<file path="src/rtl/axi_wr_burst_arbiter.sv">
// Round-robin arbiter sharing one AXI write slave port (AW + W) among four masters.
// The grant is held from the AW handshake through the WLAST beat; beat counts are checked against AWLEN.
module axi_wr_burst_arbiter #(
    parameter int ADDR_W = 32,
    parameter int DATA_W = 32,
    parameter int STRB_W = DATA_W / 8
) (
    input  logic                  clk,
    input  logic                  rst_n,
    input  logic [3:0]            m_awvalid,
    input  logic [4*ADDR_W-1:0]   m_awaddr,
    input  logic [4*8-1:0]        m_awlen,
    output logic [3:0]            m_awready,
    input  logic [3:0]            m_wvalid,
    input  logic [4*DATA_W-1:0]   m_wdata,
    input  logic [4*STRB_W-1:0]   m_wstrb,
    input  logic [3:0]            m_wlast,
    output logic [3:0]            m_wready,
    output logic                  s_awvalid,
    output logic [ADDR_W-1:0]     s_awaddr,
    output logic [7:0]            s_awlen,
    output logic [1:0]            s_awid,
    input  logic                  s_awready,
    output logic                  s_wvalid,
    output logic [DATA_W-1:0]     s_wdata,
    output logic [STRB_W-1:0]     s_wstrb,
    output logic                  s_wlast,
    input  logic                  s_wready,
    output logic [3:0]            grant,
    output logic                  busy,
    output logic                  len_err
);

    typedef enum logic [1:0] {S_IDLE, S_AW, S_WDATA} state_t;

    state_t     state, state_nxt;
    logic [3:0] grant_nxt;
    logic [3:0] last_winner;
    logic [3:0] winner;
    logic [1:0] g;
    logic [7:0] beat_cnt;
    logic [7:0] awlen_q;
    logic       ovf_q;
    logic       aw_hs;
    logic       w_hs;

    always_comb begin
        g = 2'd0;
        for (int i = 0; i < 4; i++)
            if (grant[i]) g = 2'(i);
    end

    // Search begins one past the previous winner; an empty last_winner starts at master 0.
    always_comb begin
        logic [1:0] start;
        logic [1:0] idx;
        logic       found;
        winner = 4'b0000;
        start  = 2'd0;
        found  = 1'b0;
        idx    = 2'd0;
        for (int i = 0; i < 4; i++)
            if (last_winner[i]) start = 2'(i + 1);
        for (int j = 0; j < 4; j++) begin
            idx = start + 2'(j);
            if (!found && m_awvalid[idx]) begin
                winner[idx] = 1'b1;
                found       = 1'b1;
            end
        end
    end

    // NOTE: every output gets a default first so no path through the case leaves a latch.
    always_comb begin
        m_awready = 4'b0000;
        m_wready  = 4'b0000;
        s_awvalid = 1'b0;
        s_awaddr  = '0;
        s_awlen   = 8'd0;
        s_awid    = 2'd0;
        s_wvalid  = 1'b0;
        s_wdata   = '0;
        s_wstrb   = '0;
        s_wlast   = 1'b0;
        case (state)
            S_AW: begin
                s_awvalid    = m_awvalid[g];
                s_awaddr     = m_awaddr[g*ADDR_W +: ADDR_W];
                s_awlen      = m_awlen[g*8 +: 8];
                s_awid       = g;
                m_awready[g] = s_awready;
            end
            S_WDATA: begin
                s_wvalid    = m_wvalid[g];
                s_wdata     = m_wdata[g*DATA_W +: DATA_W];
                s_wstrb     = m_wstrb[g*STRB_W +: STRB_W];
                s_wlast     = m_wlast[g];
                m_wready[g] = s_wready;
            end
            default: ;
        endcase
    end

    assign aw_hs = s_awvalid & s_awready;
    assign w_hs  = s_wvalid & s_wready;
    assign busy  = (state != S_IDLE);

    always_comb begin
        state_nxt = state;
        grant_nxt = grant;
        case (state)
            S_IDLE: begin
                if (|m_awvalid) begin
                    grant_nxt = winner;
                    state_nxt = S_AW;
                end
            end
            S_AW: begin
                if (aw_hs) state_nxt = S_WDATA;
            end
            S_WDATA: begin
                if (w_hs && s_wlast) begin
                    grant_nxt = 4'b0000;
                    state_nxt = S_IDLE;
                end
            end
            default: begin
                grant_nxt = 4'b0000;
                state_nxt = S_IDLE;
            end
        endcase
    end

    // NOTE: sequential state uses non-blocking assignments so every register samples pre-edge values.
    always_ff @(posedge clk or negedge rst_n) begin
        if (!rst_n) begin
            state <= S_IDLE;
            grant <= 4'b0000;
        end else begin
            state <= state_nxt;
            grant <= grant_nxt;
        end
    end

    // ovf_q remembers an overrun already flagged so the closing WLAST does not flag it twice.
    always_ff @(posedge clk or negedge rst_n) begin
        if (!rst_n) begin
            last_winner <= 4'b0000;
            beat_cnt    <= 8'd0;
            awlen_q     <= 8'd0;
            ovf_q       <= 1'b0;
            len_err     <= 1'b0;
        end else begin
            len_err <= 1'b0;
            if (aw_hs) begin
                last_winner <= grant;
                beat_cnt    <= 8'd0;
                awlen_q     <= s_awlen;
                ovf_q       <= 1'b0;
            end
            if (w_hs) begin
                beat_cnt <= beat_cnt + 8'd1;
                if (!ovf_q) begin
                    if (s_wlast && (beat_cnt != awlen_q))
                        len_err <= 1'b1;
                    if (!s_wlast && (beat_cnt == awlen_q)) begin
                        len_err <= 1'b1;
                        ovf_q   <= 1'b1;
                    end
                end
            end
        end
    end

endmodule
</file>
<file path="config.mk">
export PLATFORM = ihp-sg13g2
export DESIGN_NAME = axi_wr_burst_arbiter
export DESIGN_NICKNAME = d
export VERILOG_FILES = /design/src/rtl/axi_wr_burst_arbiter.sv
export SDC_FILE = /design/constraint.sdc
export NUM_CORES = 1
export LEC_CHECK = 0
export BUFFER_PORTS_ARGS = -buffer_cell sg13g2_buf_2
export CORE_MARGIN = 35
export CORE_UTILIZATION = 43
export DETAILED_ROUTE_END_ITERATION = 7
export PLACE_DENSITY = 0.86
export SETUP_SLACK_MARGIN = 0.2
export SYNTH_ARGS = -nofsm -noshare
export SYNTH_HDL_FRONTEND = slang
export SYNTH_SLANG_ARGS = --single-unit
export TNS_END_PERCENT = 20
</file>
<file path="constraint.sdc">
create_clock -name clk -period 1.7 [get_ports clk]
set_input_delay 0.255 -clock clk [delete_from_list [all_inputs] [get_ports clk]]
set_output_delay 0.255 -clock clk [all_outputs]
set_load 0.02 [all_outputs]
</file>
; Word level (Yosys, flattened, before mapping)
; Index checks and enable logic that the tools add are counted.
[word_totals]
register_bits = 28
inputBits = 320
output_inout_bits = 95
elab_cells = 126
[op_classes]
addsub = 4
order_cmp = 10
eq_ne = 7
shift = 4
n_mux = 65
n_bitwise = 8
n_reduce_logical = 21
[op_table]
columns = cell, count
row1 = 128-bit by 8-bit variable part select with 32-bit output, 2
row2 = 32-bit 2-to-1 mux, 2
row3 = 4-bit 2-to-1 mux, 9
row4 = 32-bit by 6-bit variable part select with 8-bit output, 1
row5 = 1-bit 2-to-1 mux, 28
row6 = 8-bit 2-to-1 mux, 3
row7 = 2-bit 2-to-1 mux, 9
row8 = 16-bit by 5-bit variable part select with 4-bit output, 1
row9 = "2-bit by 3-bit less-than comparator with 1-bit output, second input constant", 5
row10 = 1-bit binary-select mux with 2-bit select, 7
row11 = 4-bit OR, 3
row12 = 4-bit case mux with 3 select lines, 1
row13 = 1-bit logical AND, 11
row14 = 1-bit demux with 2-bit select, 5
row15 = "2-bit by 1-bit >= comparator with 1-bit output, second input constant", 5
row16 = "8-bit by 1-bit adder with 8-bit output, second input constant", 1
row17 = 4-bit bitwise AND, 2
row18 = 8-bit == test, 1
row19 = 8-bit != test, 1
row20 = "2-bit != test, second input constant", 3
row21 = 2-bit case mux with 3 select lines, 1
row22 = 3-bit AND reduction, 2
row23 = "2-bit adder, second input constant", 2
row24 = 1-bit zero test, 4
row25 = 8 further kinds, 10

; Longest topological paths before layout
; Gate-level depths: netlist of run 1.
[depth]
word_depth = 18
ltp_mapped = 9
ltp_nobuf = 6

; Worst setup path after synthesis of run 1
; Ideal clock, no wire load.
[synth_timing]
kind = register to output
from = register grant[3]
to = output port s_awaddr[19]
t_arrival_ps = 1091
required_ps = 1445
setup_slack_ps = 354
path_stages_with_launch = 9
path_buffers = 3
path_cell_list = dfrbpq_1 buf_8 nor2_2 nand2_1 buf_2 buf_2 a21oi_1 a21oi_1 o21ai_1
[synth_via]
elab_chain_cells = 3
[synth_lines]
columns = element, line
row1 = from (decl), 29  ; output logic [3:0] grant,
row2 = from (signal assigned), 141  ; grant <= grant_nxt;
row3 = 2-bit 2-to-1 mux, 50  ; if (grant[i]) g = 2'(i);
row4 = 128-bit by 8-bit variable part select with 32-bit output, 88  ; s_awaddr = m_awaddr[g*ADDR_W +: ADDR_W];
row5 = 32-bit 2-to-1 mux, 85  ; case (state)
row6 = to (decl), 20  ; output logic [ADDR_W-1:0] s_awaddr,
; Every way passes these cells.

; Worst setup path after layout of run 1
[layout_timing]
from = register state[0]
to = output port s_awaddr[21]
[layout_via]
elab_chain_cells = 2
[layout_lines]
columns = element, line
row1 = from (decl), 36  ; state_t state, state_nxt;
row2 = from (signal assigned), 140  ; state <= state_nxt;
row3 = 2-bit by 1-bit == test with 1-bit output, 85
row4 = 32-bit 2-to-1 mux, 85
; Every way passes these cells.

==> summary.md, run 1 <==
| Metric | Value |
|---|---|
| Area of the core | `17300 sq um` |
| Hold Fails Final Rpt | `0` |
| Worst Hold Class | `input pin to async pin` |
| Most frequent cells in the layout | `buf_2 (441), a21oi_1 (145), o21ai_1 (96)` |
| Tot Pwr | `between 6000 and 7000 uW` |
| Critical Path Start Type | `register` |
| NumNets Final | `1550` |
| Vias in the first global route | `approximately 6700` |
| Register area share after synthesis | `0.175` |
| Max-fanout violation count | `0` |
| All-Layer GR Usage | `0.124` |
| ANT nets after route | `0` |
| Htree depth | `2` |
| Shortest period the worst path allows | `roughly 1600 ps` |
| PortBufs | `just over 400` |
| Critical path startpoint | `state[0]` |
| CP max FO | `8` |
| Clock power frac | `0.038` |
| Worst path required time | `~1400 ps` |
| FF-to-FF End | `awlen_q[1]` |
| Hold slack final | `around 280 ps` |
| Setup tns final | `0 ps` |
| Dpl cells | `between 1000 and 1500` |
| YS warnings | `1` |
| TritonCTS Sinks | `28` |
| Drt pass-1 iters | `5` |
| Sw frac | `0.480` |
| Ratio of cells with drive above 1 in the final layout | `0.407` |
| Clock-pin slew on the worst setup and hold paths | `50 ps` |
| Tap cells | `0` |
| Die H | `205 um` |
| #FFs+latches synth | `28` |
| CTS tree | `done` |
| Gp weighted congestion | `roughly 0.67` |
| Synth unique cells | `34` |
| Switching Power | `approximately 3100 uW` |
| Slew headroom | `0.858` |
| Number of max-cap violations | `0` |
| Wire per inst | `~35 um` |
| Vias | `approximately 7300` |
| Worst skew pair latency | `roughly 200 ps` |
| Synth area leader | `a21oi_1` |
| Worst path arrival time | `1340 ps` |
| Slew @ Worst Pin | `about 360 ps` |
| Logic pwr share | `0.772` |
| Drt via density | `between 5 and 6` |
| Initial core utilization | `0.453` |
| Slowest cell on the critical path | `and2_2` |
| IO Count | `between 400 and 500` |
| Pin count of the biggest net entering global routing | `9` |
| FF-to-FF path depth | `12` |
| # setup viols final | `0` |
| Worst r2r src | `state[0]` |
| Synth Instances | `roughly 740` |
| Kind of critical path | `register to primary output` |
| Die Width | `between 200 and 250 um` |
| Power Dens Cells | `roughly 510 nW/um^2` |
| Worst setup EP type | `primary output` |
| Total Wirelength | `~42 mm` |
| Crit path cell chain | `nor2b_2, nor2b_2, and2_2, buf_4, a22oi_1, o21ai_1, buf_2` |
| Ant diodes | `0` |
| Max Buffers Root-to-Sink | `2` |
| Slew Limit Fails | `0` |
| Max Fclk | `~630 MHz` |
| Area Growth Syn to Fin | `59.3%` |
| Final period utilization | `0.939` |
| Mapped Nets | `1059` |
| Reg2reg setup slack | `~110 ps` |
| Global-route wire length before repair | `roughly 56 mm` |
| Lkg Pwr | `between 0.3 and 0.4 uW` |
| WL Metal2 | `around 19 mm` |
| CP dominant cell by count | `nor2b_2` |
| Die area | `between 40000 and 50000 sq um` |
| Routed length on Metal3 | `~20 mm` |
| Seq pwr share | `0.190` |
| Initial antenna violation count | `0` |
| Rows | `34` |
| Synth area leaders | `a21oi_1 (18%), dfrbpq_1 (17%), o21ai_1 (11%), nor2_1 (5.6%), a22oi_1 (5.5%)` |
| Initial drt markers | `roughly 620` |
| Share of the synthesized area in the top cell type | `0.182` |
| Dpl ws | `roughly 170 ps` |
| Drt drc | `0` |
| Crit path to | `s_awaddr[21]` |
| Commonest non-fill, non-tap cell in the layout | `buf_2` |
| Skew final | `4.60 ps` |
| DP Wirelength | `36.9 mm` |
| Mapped cell area | `between 7000 and 8000 sq um` |
| Mean post-synth cell area | `between 10 and 15 sq um` |
| Post-route setup slack | `around 100 ps` |
| Total grt overflow | `0` |
| Pint | `about 3300 uW` |
| Root buffer cell | `buf_4` |
| Post-layout instance count excluding filler cells | `1228` |
| Metal4 wire len | `between 2 and 3 mm` |
| RSZ-0062 raised after global routing | `yes` |
| Worst path max stage delay | `between 200 and 250 ps` |
| Max VDD drop | `15.5 mV` |
| CTS buffer count | `5` |
| Status | `complete, no violations` |
[synthesized netlist by cell type]
cell type  instances
nand3_1            6
a21o_1            10
or2_1              2
nor3_2             1
nor2_2             2
or4_1              2
a21oi_2            2
o21ai_1           96
nand2_1           58
nor3_1            11
xor2_1             2
buf_8              3
and2_1            45
nand2b_2           1
buf_1             46
buf_2             18
a21oi_1          157
nor2b_1           45
or3_1              1
xnor2_1            9
buf_4              2
dfrbpq_1          28
nand3b_1           1
nand2_2            1
a22oi_1           40
nor4_1             3
nor2b_2            2
mux2_1            18
a221oi_1           4
nand2b_1          17
nor2_1            61
and4_1             1
inv_1             42
nand4_1            2
[how the worst min path moves through the flow]
| stage | from | endpoint | slack [ps] | cells after the start |
|---|---|---|---|---|
| global placement | ovf_q | len_err | 270 | 1 |
| global route | rst_n | beat_cnt[1] | 270 | 1 |
| detailed placement | last_winner[3] | last_winner[3] | 270 | 2 |
| floorplan | ovf_q | len_err | 250 | 1 |
| finish | rst_n | last_winner[2] | 280 | 1 |
| CTS | rst_n | last_winner[2] | 280 | 1 |
[cell families after synthesis]
| group | count (synthesis) | synth area share |
|---|---|---|
| AOI/OAI and AO/OA | 309 | 0.375 |
| xor gates and xnor gates | 11 | 0.0204 |
| buffers and inverters | 111 | 0.105 |
| DFF | 28 | 0.175 |
| muxes | 18 | 0.0416 |
| and+or+nand+nor | 262 | 0.283 |
[stage by stage]
stage	area [sq um]	util
floorplan	7850	-
global placement	11800	0.679
detailed placement	11800	0.679
CTS	12200	0.705
global route	12500	0.721
finish	12500	0.721
[registers in the layout, summed over array words and instances, names as in the netlist]
name and cells:
state 2, ovf_q 1, len_err 1, last_winner 4, beat_cnt 8, awlen_q 8
grant 4
[power by group through the flow]
stage                     registers (uW)  clock network [uW]  logic [uW]
final                               1220                 243        4950
after global routing                1230                 277        5320
after CTS                           1220                 249        4640
after detailed placement            1240                   0        4340
after global placement              1230                   0        4280
after floorplan                     1200                   0        2790
[area by class of cell]
type | count | area (sq um)
flip-flops and latches | 28 | 1380
fillers | 925 | 4840
multi-input cells | 600 | 5720
clock buffers | 5 | 72.6
inverters | 42 | 229
repair buffers | 553 | 5090
[layer usage]
layer   global-route usage  share of wire  up-vias
Metal1                   -              -     3537
Metal2               0.284           0.45     3285
Metal3               0.214           0.48      422
Metal4             0.00575          0.068       10
Metal5                   0         0.0027        -
[worst max-delay path, delay by kind of cell, from the launching register on]
kind / cells / cell delay [ps]
buf+inv: 2 / 280
compound gates: 2 / 140
flops: 1 / 190
simple gates: 3 / 530
[repair_timing]
item,in CTS,in global routing
gates resized for setup,54,37
hold buffers,0,0
setup endpoints to repair,76,101
pin swaps,6,16
hold endpoints to repair,0,0
setup buffers,24,13
Power figures use the tool's default switching activity.
==> inputs of run 2 (changes only) <==
--- a/config.mk
+++ b/config.mk
@@ -10,6 +10,7 @@
 export CORE_UTILIZATION = 43
 export DETAILED_ROUTE_END_ITERATION = 7
 export PLACE_DENSITY = 0.86
+export RECOVER_POWER = 100
 export SETUP_SLACK_MARGIN = 0.2
 export SYNTH_ARGS = -nofsm -noshare
 export SYNTH_HDL_FRONTEND = slang
==> run 2 against run 1 <==
  * Fmax down 1.5%
  * Final cell count unchanged
  * Largest power group unchanged
  * Design area down 0.84%
  * Sequential cell count unchanged
  * Worst hold slack better by 6.5 ps
  * Via count about the same
  * Sequential power about the same
  * Clock skew down 0.91 ps
  * Core utilization down 0.61 points
  * Worst setup slack worse by 24 ps
  * Largest cell class unchanged
  * Register-to-register slack about the same
==> summary.md, run 2 (same netlist as run 1, synthesis figures left out) <==
| Metric | Value |
|---|---|
| Final-layout fill cell count | `960 (was 925)` |
| Drt via density | `5.91 (about the same)` |
| Gp weighted congestion | `0.670 (unchanged)` |
| CTS tree | `done (unchanged)` |
| Initial drt markers | `638 (was 622)` |
| WHS Path Cells | `1` |
| Min-Delay Startpoint | `ovf_q` |
| Critical Path Start Type | `register (unchanged)` |
| RSZ-0062 raised after global routing | `yes (unchanged)` |
| Worst path arrival time | `1360 ps (was 1340 ps)` |
| Slew @ Worst Pin | `361 ps (was 357 ps)` |
| Final Util | `0.715 (was 0.721)` |
| Total Wirelength | `42.4 mm (was 42.5 mm)` |
| Dpl ws | `166 ps (unchanged)` |
| Register area | `1380 sq um (about the same)` |
| Initial antenna violation count | `0 (unchanged)` |
| Wire per inst | `34.5 um (was 34.6 um)` |
| Worst r2r src | `state[0] (unchanged)` |
| Final design area excluding fillers | `12400 sq um (was 12500 sq um)` |
| FF-to-FF End | `awlen_q[1] (unchanged)` |
| Rows | `34 (unchanged)` |
| CTS buffer count | `5 (unchanged)` |
| Root buffer cell | `buf_4 (unchanged)` |
| Die H | `205 um (unchanged)` |
| Kind of critical path | `register to primary output (unchanged)` |
| All-Layer GR Usage | `0.124 (unchanged)` |
| Htree depth | `2 (unchanged)` |
| Worst path required time | `1440 ps (about the same)` |
| Largest regs | `awlen_q x8, beat_cnt x8 (unchanged)` |
| Drt pass-1 iters | `5 (unchanged)` |
| Die Width | `205 um (unchanged)` |
| Number of max-cap violations | `0 (unchanged)` |
| Global-route wire length before repair | `55.9 mm (unchanged)` |
| Worst Hold Class | `register to register (was input pin to async pin)` |
| NumNets Final | `1550 (unchanged)` |
| CP max FO | `8 (unchanged)` |
| Status | `complete, no violations (unchanged)` |
| Crit path cell chain | `nor2b_2, nor2b_2, and2_2, buf_4, a22oi_1, o21ai_1, buf_2 (unchanged)` |
| WL Metal2 | `18.6 mm (was 19.0 mm)` |
| FF-to-FF path depth | `12 (unchanged)` |
| Slew headroom | `0.856 (was 0.858)` |
| Total grt overflow | `0 (unchanged)` |
| Area Growth Syn to Fin | `57.9% (was 59.3%)` |
| Slowest cell on the critical path | `and2_2 (unchanged)` |
| Drt drc | `0 (unchanged)` |
| Max VDD drop | `15.4 mV (was 15.5 mV)` |
| Initial core utilization | `0.453 (unchanged)` |
| Critical path startpoint | `state[0] (unchanged)` |
| Most frequent cells in the layout | `buf_2 (400), a21oi_1 (145), buf_1 (129) (was buf_2 (441), a21oi_1 (145), o21ai_1 (96))` |
| Placed Area | `11800 sq um (unchanged)` |
| Commonest non-fill, non-tap cell in the layout | `buf_2 (unchanged)` |
| Routed length on Metal3 | `20.5 mm (was 20.4 mm)` |
| Vias | `7252 (was 7254)` |
| Pin count of the biggest net entering global routing | `9 (unchanged)` |
| Lkg Pwr | `0.387 uW (was 0.390 uW)` |
| Slew Limit Fails | `0 (unchanged)` |
| Final period utilization | `0.953 (was 0.939)` |
| PortBufs | `414 (unchanged)` |
| Shortest period the worst path allows | `1620 ps (was 1600 ps)` |
| Hold slack final | `288 ps (was 281 ps)` |
| Worst path max stage delay | `210 ps (about the same)` |
| Ratio of cells with drive above 1 in the final layout | `0.369 (was 0.407)` |
| CP dominant cell by count | `nor2b_2 (unchanged)` |
| IO Count | `415 (unchanged)` |
| Max Buffers Root-to-Sink | `2 (unchanged)` |
| Max-fanout violation count | `0 (unchanged)` |
| Worst skew pair latency | `200 ps (about the same)` |
| Worst setup EP type | `primary output (unchanged)` |
| Vias in the first global route | `6707 (unchanged)` |
| Max Fclk | `617 MHz (was 627 MHz)` |
| # setup viols final | `0 (unchanged)` |
| Cts hold-fix bufs | `0 (unchanged)` |
| Die area | `42100 sq um (unchanged)` |
| Clock-pin slew on the worst setup and hold paths | `50 ps (about the same)` |
| Area of the core | `17300 sq um (unchanged)` |
| Metal4 wire len | `3.21 mm (was 2.90 mm)` |
| Multi-input combinational cell area | `5710 sq um (was 5720 sq um)` |
| ANT nets after route | `0 (unchanged)` |
| Tap cells | `0 (unchanged)` |
| Ant diodes | `0 (unchanged)` |
| Hold Fails Final Rpt | `0 (unchanged)` |
| WHS Endpoint | `len_err` |
| Top Layer Used | `Metal5 (unchanged)` |
| Skew final | `3.69 ps (was 4.60 ps)` |
| Power Dens Cells | `513 nW/um^2 (about the same)` |
| Reg2reg setup slack | `100 ps (was 110 ps)` |
| TritonCTS Sinks | `28 (unchanged)` |
| DP Wirelength | `36.9 mm (unchanged)` |
| Post-route setup slack | `80.3 ps (was 104 ps)` |
==> run 2: cell count changes in the layout (fill, tap and decap cells not counted) <==
cell | previous run | this run
buf_2 | 441 | 400
buf_1 | 86 | 129
nor3_1 | 11 | 12
nor2b_2 | 3 | 2
dfrbpq_2 | 4 | 3
nand2_1 | 57 | 58
nor2b_1 | 44 | 45
nand2_2 | 2 | 1
buf_4 | 21 | 19
dfrbpq_1 | 24 | 25
nor3_2 | 1 | 0
==> run 2: per-stage QoR <==
stage	setup TNS [ps]	power [uW]	cells
finish	0	6360	1228
global route	-23.8	6780	1228
CTS	0	6100	1215
detailed placement	0	5580	1186
global placement	0	5520	1186
floorplan	0	3990	739
==> run 2: area by class of cell <==
class | count | area share
inverters | 42 | 0.0184
multi-input cells | 600 | 0.461
flip-flops and latches | 28 | 0.111
clock buffers | 5 | 0.00586
repair buffers | 553 | 0.404
==> run 2: worst max path at each step <==
stage          slack, ps  depth (start not counted)            to
6_report              80                          7  s_awaddr[21]
5_1_grt              -20                          7   s_awaddr[3]
4_1_cts              160                          7   s_awaddr[3]
3_5_place_dp         170                          7  s_awaddr[17]
3_3_place_gp         200                          7  s_awaddr[13]
2_1_floorplan        350                          8  s_awaddr[19]
==> run 2: layer usage <==
layer | vias up | global-route usage
Metal1 | 3537 | -
Metal5 | - | 0
Metal3 | 435 | 0.214
Metal2 | 3267 | 0.284
Metal4 | 13 | 0.00575
==> run 2: power breakdown <==
group | switching [uW] | total, uW | internal [uW]
Sequential | 88.7 | 1220 | 1130
Clock | 134 | 243 | 109
Combinational | 2860 | 4900 | 2050
Total | 3080 | 6360 | 3280
==> run 2: critical path: cells and delay by family, from the launching register on <==
kind            cells  cell delay (ps)
compound gates      2              150
buf+inv             2              290
flops               1              200
simple gates        3              540
==> run 2: timing repair <==
action	4_1_cts	5_1_grt
cloned	0	0
endpoints found under the hold margin	0	0
resized for setup	54	37
endpoints found under the setup margin	76	101
pin swaps	6	16
setup buffers	24	13
==> inputs of run 3 (changes only) <==
--- a/config.mk
+++ b/config.mk
@@ -5,11 +5,12 @@
 export SDC_FILE = /design/constraint.sdc
 export NUM_CORES = 1
 export LEC_CHECK = 0
+export ABC_AREA = 1
 export BUFFER_PORTS_ARGS = -buffer_cell sg13g2_buf_2
 export CORE_MARGIN = 35
 export CORE_UTILIZATION = 43
 export DETAILED_ROUTE_END_ITERATION = 7
-export PLACE_DENSITY = 0.86
+export PLACE_DENSITY = 0.81
 export RECOVER_POWER = 100
 export SETUP_SLACK_MARGIN = 0.2
 export SYNTH_ARGS = -nofsm -noshare
==> run 3 against run 2 <==
  * Critical path depth rose by 3
  * Routed wire length fell by 1.5%
  * Synthesized area rose by 0.65%
  * Worst setup slack improved by 61 ps
  * Final cell count rose by 3.8%
  * Die area rose by 0.42%
==> summary.md, run 3 <==
| Metric | Value |
|---|---|
| Status | `complete, no violations (unchanged)` |
| Mean post-synth cell area | `9.93 sq um (was 10.6 sq um)` |
| Gp weighted congestion | `0.664 (was 0.670)` |
| YS warnings | `1 (unchanged)` |
| Htree depth | `2 (unchanged)` |
| Synth area leaders | `o21ai_1 (22%), dfrbpq_1 (17%), a21oi_1 (16%), inv_1 (8.6%), nand2b_1 (7.5%) (was a21oi_1 (18%), dfrbpq_1 (17%), o21ai_1 (11%), nor2_1 (5.6%), a22oi_1 (5.5%))` |
| Pin count of the biggest net entering global routing | `9 (unchanged)` |
| WL Metal2 | `19.4 mm (was 18.6 mm)` |
| ANT nets after route | `0 (unchanged)` |
| Hold slack final | `287 ps (was 288 ps)` |
| RSZ-0062 raised after global routing | `yes (unchanged)` |
| Multi-input combinational cell area | `5360 sq um (was 5710 sq um)` |
| Total grt overflow | `0 (unchanged)` |
| Mapped cell area | `7900 sq um (was 7850 sq um)` |
| CP max FO | `8 (unchanged)` |
| Crit path cell chain | `inv_8, nand2_2, nor2_1, inv_2, buf_8, buf_16, a21oi_1, o21ai_1, o21ai_1, buf_1 (was nor2b_2, nor2b_2, and2_2, buf_4, a22oi_1, o21ai_1, buf_2)` |
| Top FF cell, synth | `dfrbpq_1 (unchanged)` |
| Max VDD drop | `19.6 mV (was 15.4 mV)` |
| PortBufs | `414 (unchanged)` |
| Max Fclk | `641 MHz (was 617 MHz)` |
| Root buffer cell | `buf_4 (unchanged)` |
| Worst Hold Class | `register to register (unchanged)` |
| Setup tns final | `0 ps (unchanged)` |
| Die area | `42200 sq um (was 42100 sq um)` |
| Initial antenna violation count | `0 (unchanged)` |
| NumNets Final | `1597 (was 1550)` |
| Drt via density | `5.64 (was 5.91)` |
| Worst setup EP type | `primary output (unchanged)` |
| Critical path startpoint | `grant[3] (was state[0])` |
| WHS Endpoint | `len_err (unchanged)` |
| TritonCTS Sinks | `28 (unchanged)` |
| Worst path max stage delay | `220 ps (was 210 ps)` |
| Tap cells | `0 (unchanged)` |
| Commonest non-fill, non-tap cell in the layout | `buf_2 (unchanged)` |
| Most frequent cells in the layout | `buf_2 (373), o21ai_1 (192), inv_1 (124) (was buf_2 (400), a21oi_1 (145), buf_1 (129))` |
| Die H | `206 um (was 205 um)` |
| Largest regs | `awlen_q x8, beat_cnt x8 (unchanged)` |
| Hold Fails Final Rpt | `0 (unchanged)` |
| Count leader, synth | `o21ai_1 (was a21oi_1)` |
| Lkg Pwr | `0.404 uW (was 0.387 uW)` |
| Synth area leader | `o21ai_1 (was a21oi_1)` |
| Worst r2r src | `grant[2] (was state[0])` |
| Worst skew pair latency | `200 ps (about the same)` |
| IO Count | `415 (unchanged)` |
| CP dominant cell by count | `o21ai_1 (was nor2b_2)` |
| Initial drt markers | `549 (was 638)` |
| Dpl cells | `1242 (was 1186)` |
| Post-layout instance count excluding filler cells | `1275 (was 1228)` |
| Reg2reg setup slack | `210 ps (was 100 ps)` |
| Max-fanout violation count | `0 (unchanged)` |
| Total stage count of the critical path | `10 (was 7)` |
| Power Dens Cells | `583 nW/um^2 (was 513 nW/um^2)` |
| Vias | `7194 (was 7252)` |
| Ratio of cells with drive above 1 in the final layout | `0.373 (was 0.369)` |
| Skew final | `7.38 ps (was 3.69 ps)` |
| Min-Delay Startpoint | `ovf_q (unchanged)` |
| Buf+Inv Stages, Crit Path | `5 (was 2)` |
| Cts hold-fix bufs | `0 (unchanged)` |
| Total Wirelength | `41.7 mm (was 42.4 mm)` |
| # setup viols final | `0 (unchanged)` |
| Final period utilization | `0.917 (was 0.953)` |
| Metal4 wire len | `1.73 mm (was 3.21 mm)` |
| Drt pass-1 iters | `5 (unchanged)` |
| Slew Limit Fails | `0 (unchanged)` |
| Commonest cells post-synth | `o21ai_1 (192), a21oi_1 (140), inv_1 (125) (was a21oi_1 (157), o21ai_1 (96), nor2_1 (61))` |
| All-Layer GR Usage | `0.121 (was 0.124)` |
| Ant diodes | `0 (unchanged)` |
| Routed length on Metal3 | `20.6 mm (was 20.5 mm)` |
| Worst path arrival time | `1300 ps (was 1360 ps)` |
| Shortest period the worst path allows | `1560 ps (was 1620 ps)` |
| Kind of critical path | `register to primary output (unchanged)` |
| Area of the core | `17900 sq um (was 17300 sq um)` |
| Vias in the first global route | `6678 (was 6707)` |
| Slowest cell on the critical path | `dfrbpq_2 (was and2_2)` |
| Final Util | `0.727 (was 0.715)` |
| Wire per inst | `32.7 um (was 34.5 um)` |
| Critical Path Start Type | `register (unchanged)` |
| Final-layout fill cell count | `973 (was 960)` |
| Slew headroom | `0.908 (was 0.856)` |
| Mapped Nets | `1115 (was 1059)` |
| Die Width | `206 um (was 205 um)` |
| CTS tree | `done (unchanged)` |
| Tot Pwr | `7590 uW (was 6360 uW)` |
| DP Wirelength | `36.9 mm (about the same)` |
| Synth Instances | `795 (was 739)` |
| CTS buffer count | `5 (unchanged)` |
| Area Growth Syn to Fin | `64.9% (was 57.9%)` |
| FF-to-FF End | `awlen_q[1] (unchanged)` |
| Drt drc | `0 (unchanged)` |
| Slew @ Worst Pin | `230 ps (was 361 ps)` |
| Synth unique cells | `29 (was 34)` |
| Register area share after synthesis | `0.174 (was 0.175)` |
| Initial core utilization | `0.441 (was 0.453)` |
| Top Family by Delay on Critical Path | `buffers and inverters (was simple AND/OR/NAND/NOR gates)` |
| Global-route wire length before repair | `54.8 mm (was 55.9 mm)` |
| Rows | `35 (was 34)` |
| FF-to-FF path depth | `11 (was 12)` |
| Number of max-cap violations | `0 (unchanged)` |
| #FFs+latches synth | `28 (unchanged)` |
| Clock-pin slew on the worst setup and hold paths | `50 ps (about the same)` |
| Worst path required time | `1440 ps (about the same)` |
| WHS Path Cells | `1 (unchanged)` |
| Register area | `1380 sq um (unchanged)` |
| Max Buffers Root-to-Sink | `2 (unchanged)` |
| Share of the synthesized area in the top cell type | `0.221 (was 0.182)` |
==> run 3: worst max path at each step <==
stage	slack [ps]	end
final	140	s_awaddr[9]
after global routing	50	s_awaddr[31]
after CTS	180	s_awlen[5]
after detailed placement	140	s_wstrb[2]
after global placement	200	s_awaddr[1]
after floorplan	230	last_winner[0]
==> run 3: kinds of logic (layout without fill, tap and decap cells) <==
kind of cell / Yosys count / count (layout) / share of synthesized area
AOI/OAI and AO/OA: 337 / 337 / 0.388
xor gates and xnor gates: 9 / 9 / 0.0165
buffers and inverters: 189 / 669 / 0.158
DFF: 28 / 28 / 0.174
muxes: 8 / 8 / 0.0184
and+or+nand+nor: 224 / 224 / 0.245
==> run 3: area by class of cell <==
cell class | instances | share of cell area
Clock buffer | 5 | 0.00557
Inverter | 132 | 0.0580
Multi-Input combinational cell | 578 | 0.412
Sequential cell | 28 | 0.106
Timing Repair Buffer | 532 | 0.419
==> run 3: per-stage QoR <==
stage               area [sq um]  setup slack, ps
CTS                        12200              178
floorplan                   7900              233
detailed placement         11800              137
global placement           11800              195
finish                     13000              141
global route               13000             53.3
==> run 3: timing repair <==
item                                    CTS  global route
setup buffers                             5            23
cloned                                    0             0
gates resized for setup                  65           109
pin swaps                                 4            26
endpoints found under the setup margin   87            99
==> run 3: layer usage <==
| layer | vias up | track usage | part of all wire |
|---|---|---|---|
| Metal3 | 281 | 0.215 | 0.49 |
| Metal2 | 3296 | 0.274 | 0.47 |
| Metal5 | - | 0 | 0.00024 |
| Metal1 | 3615 | - | - |
| Metal4 | 2 | 0 | 0.041 |
==> run 3: where the power goes <==
part	internal, uW	switching (uW)
sequential	1190	117
combinational	2600	3440
clock	109	136
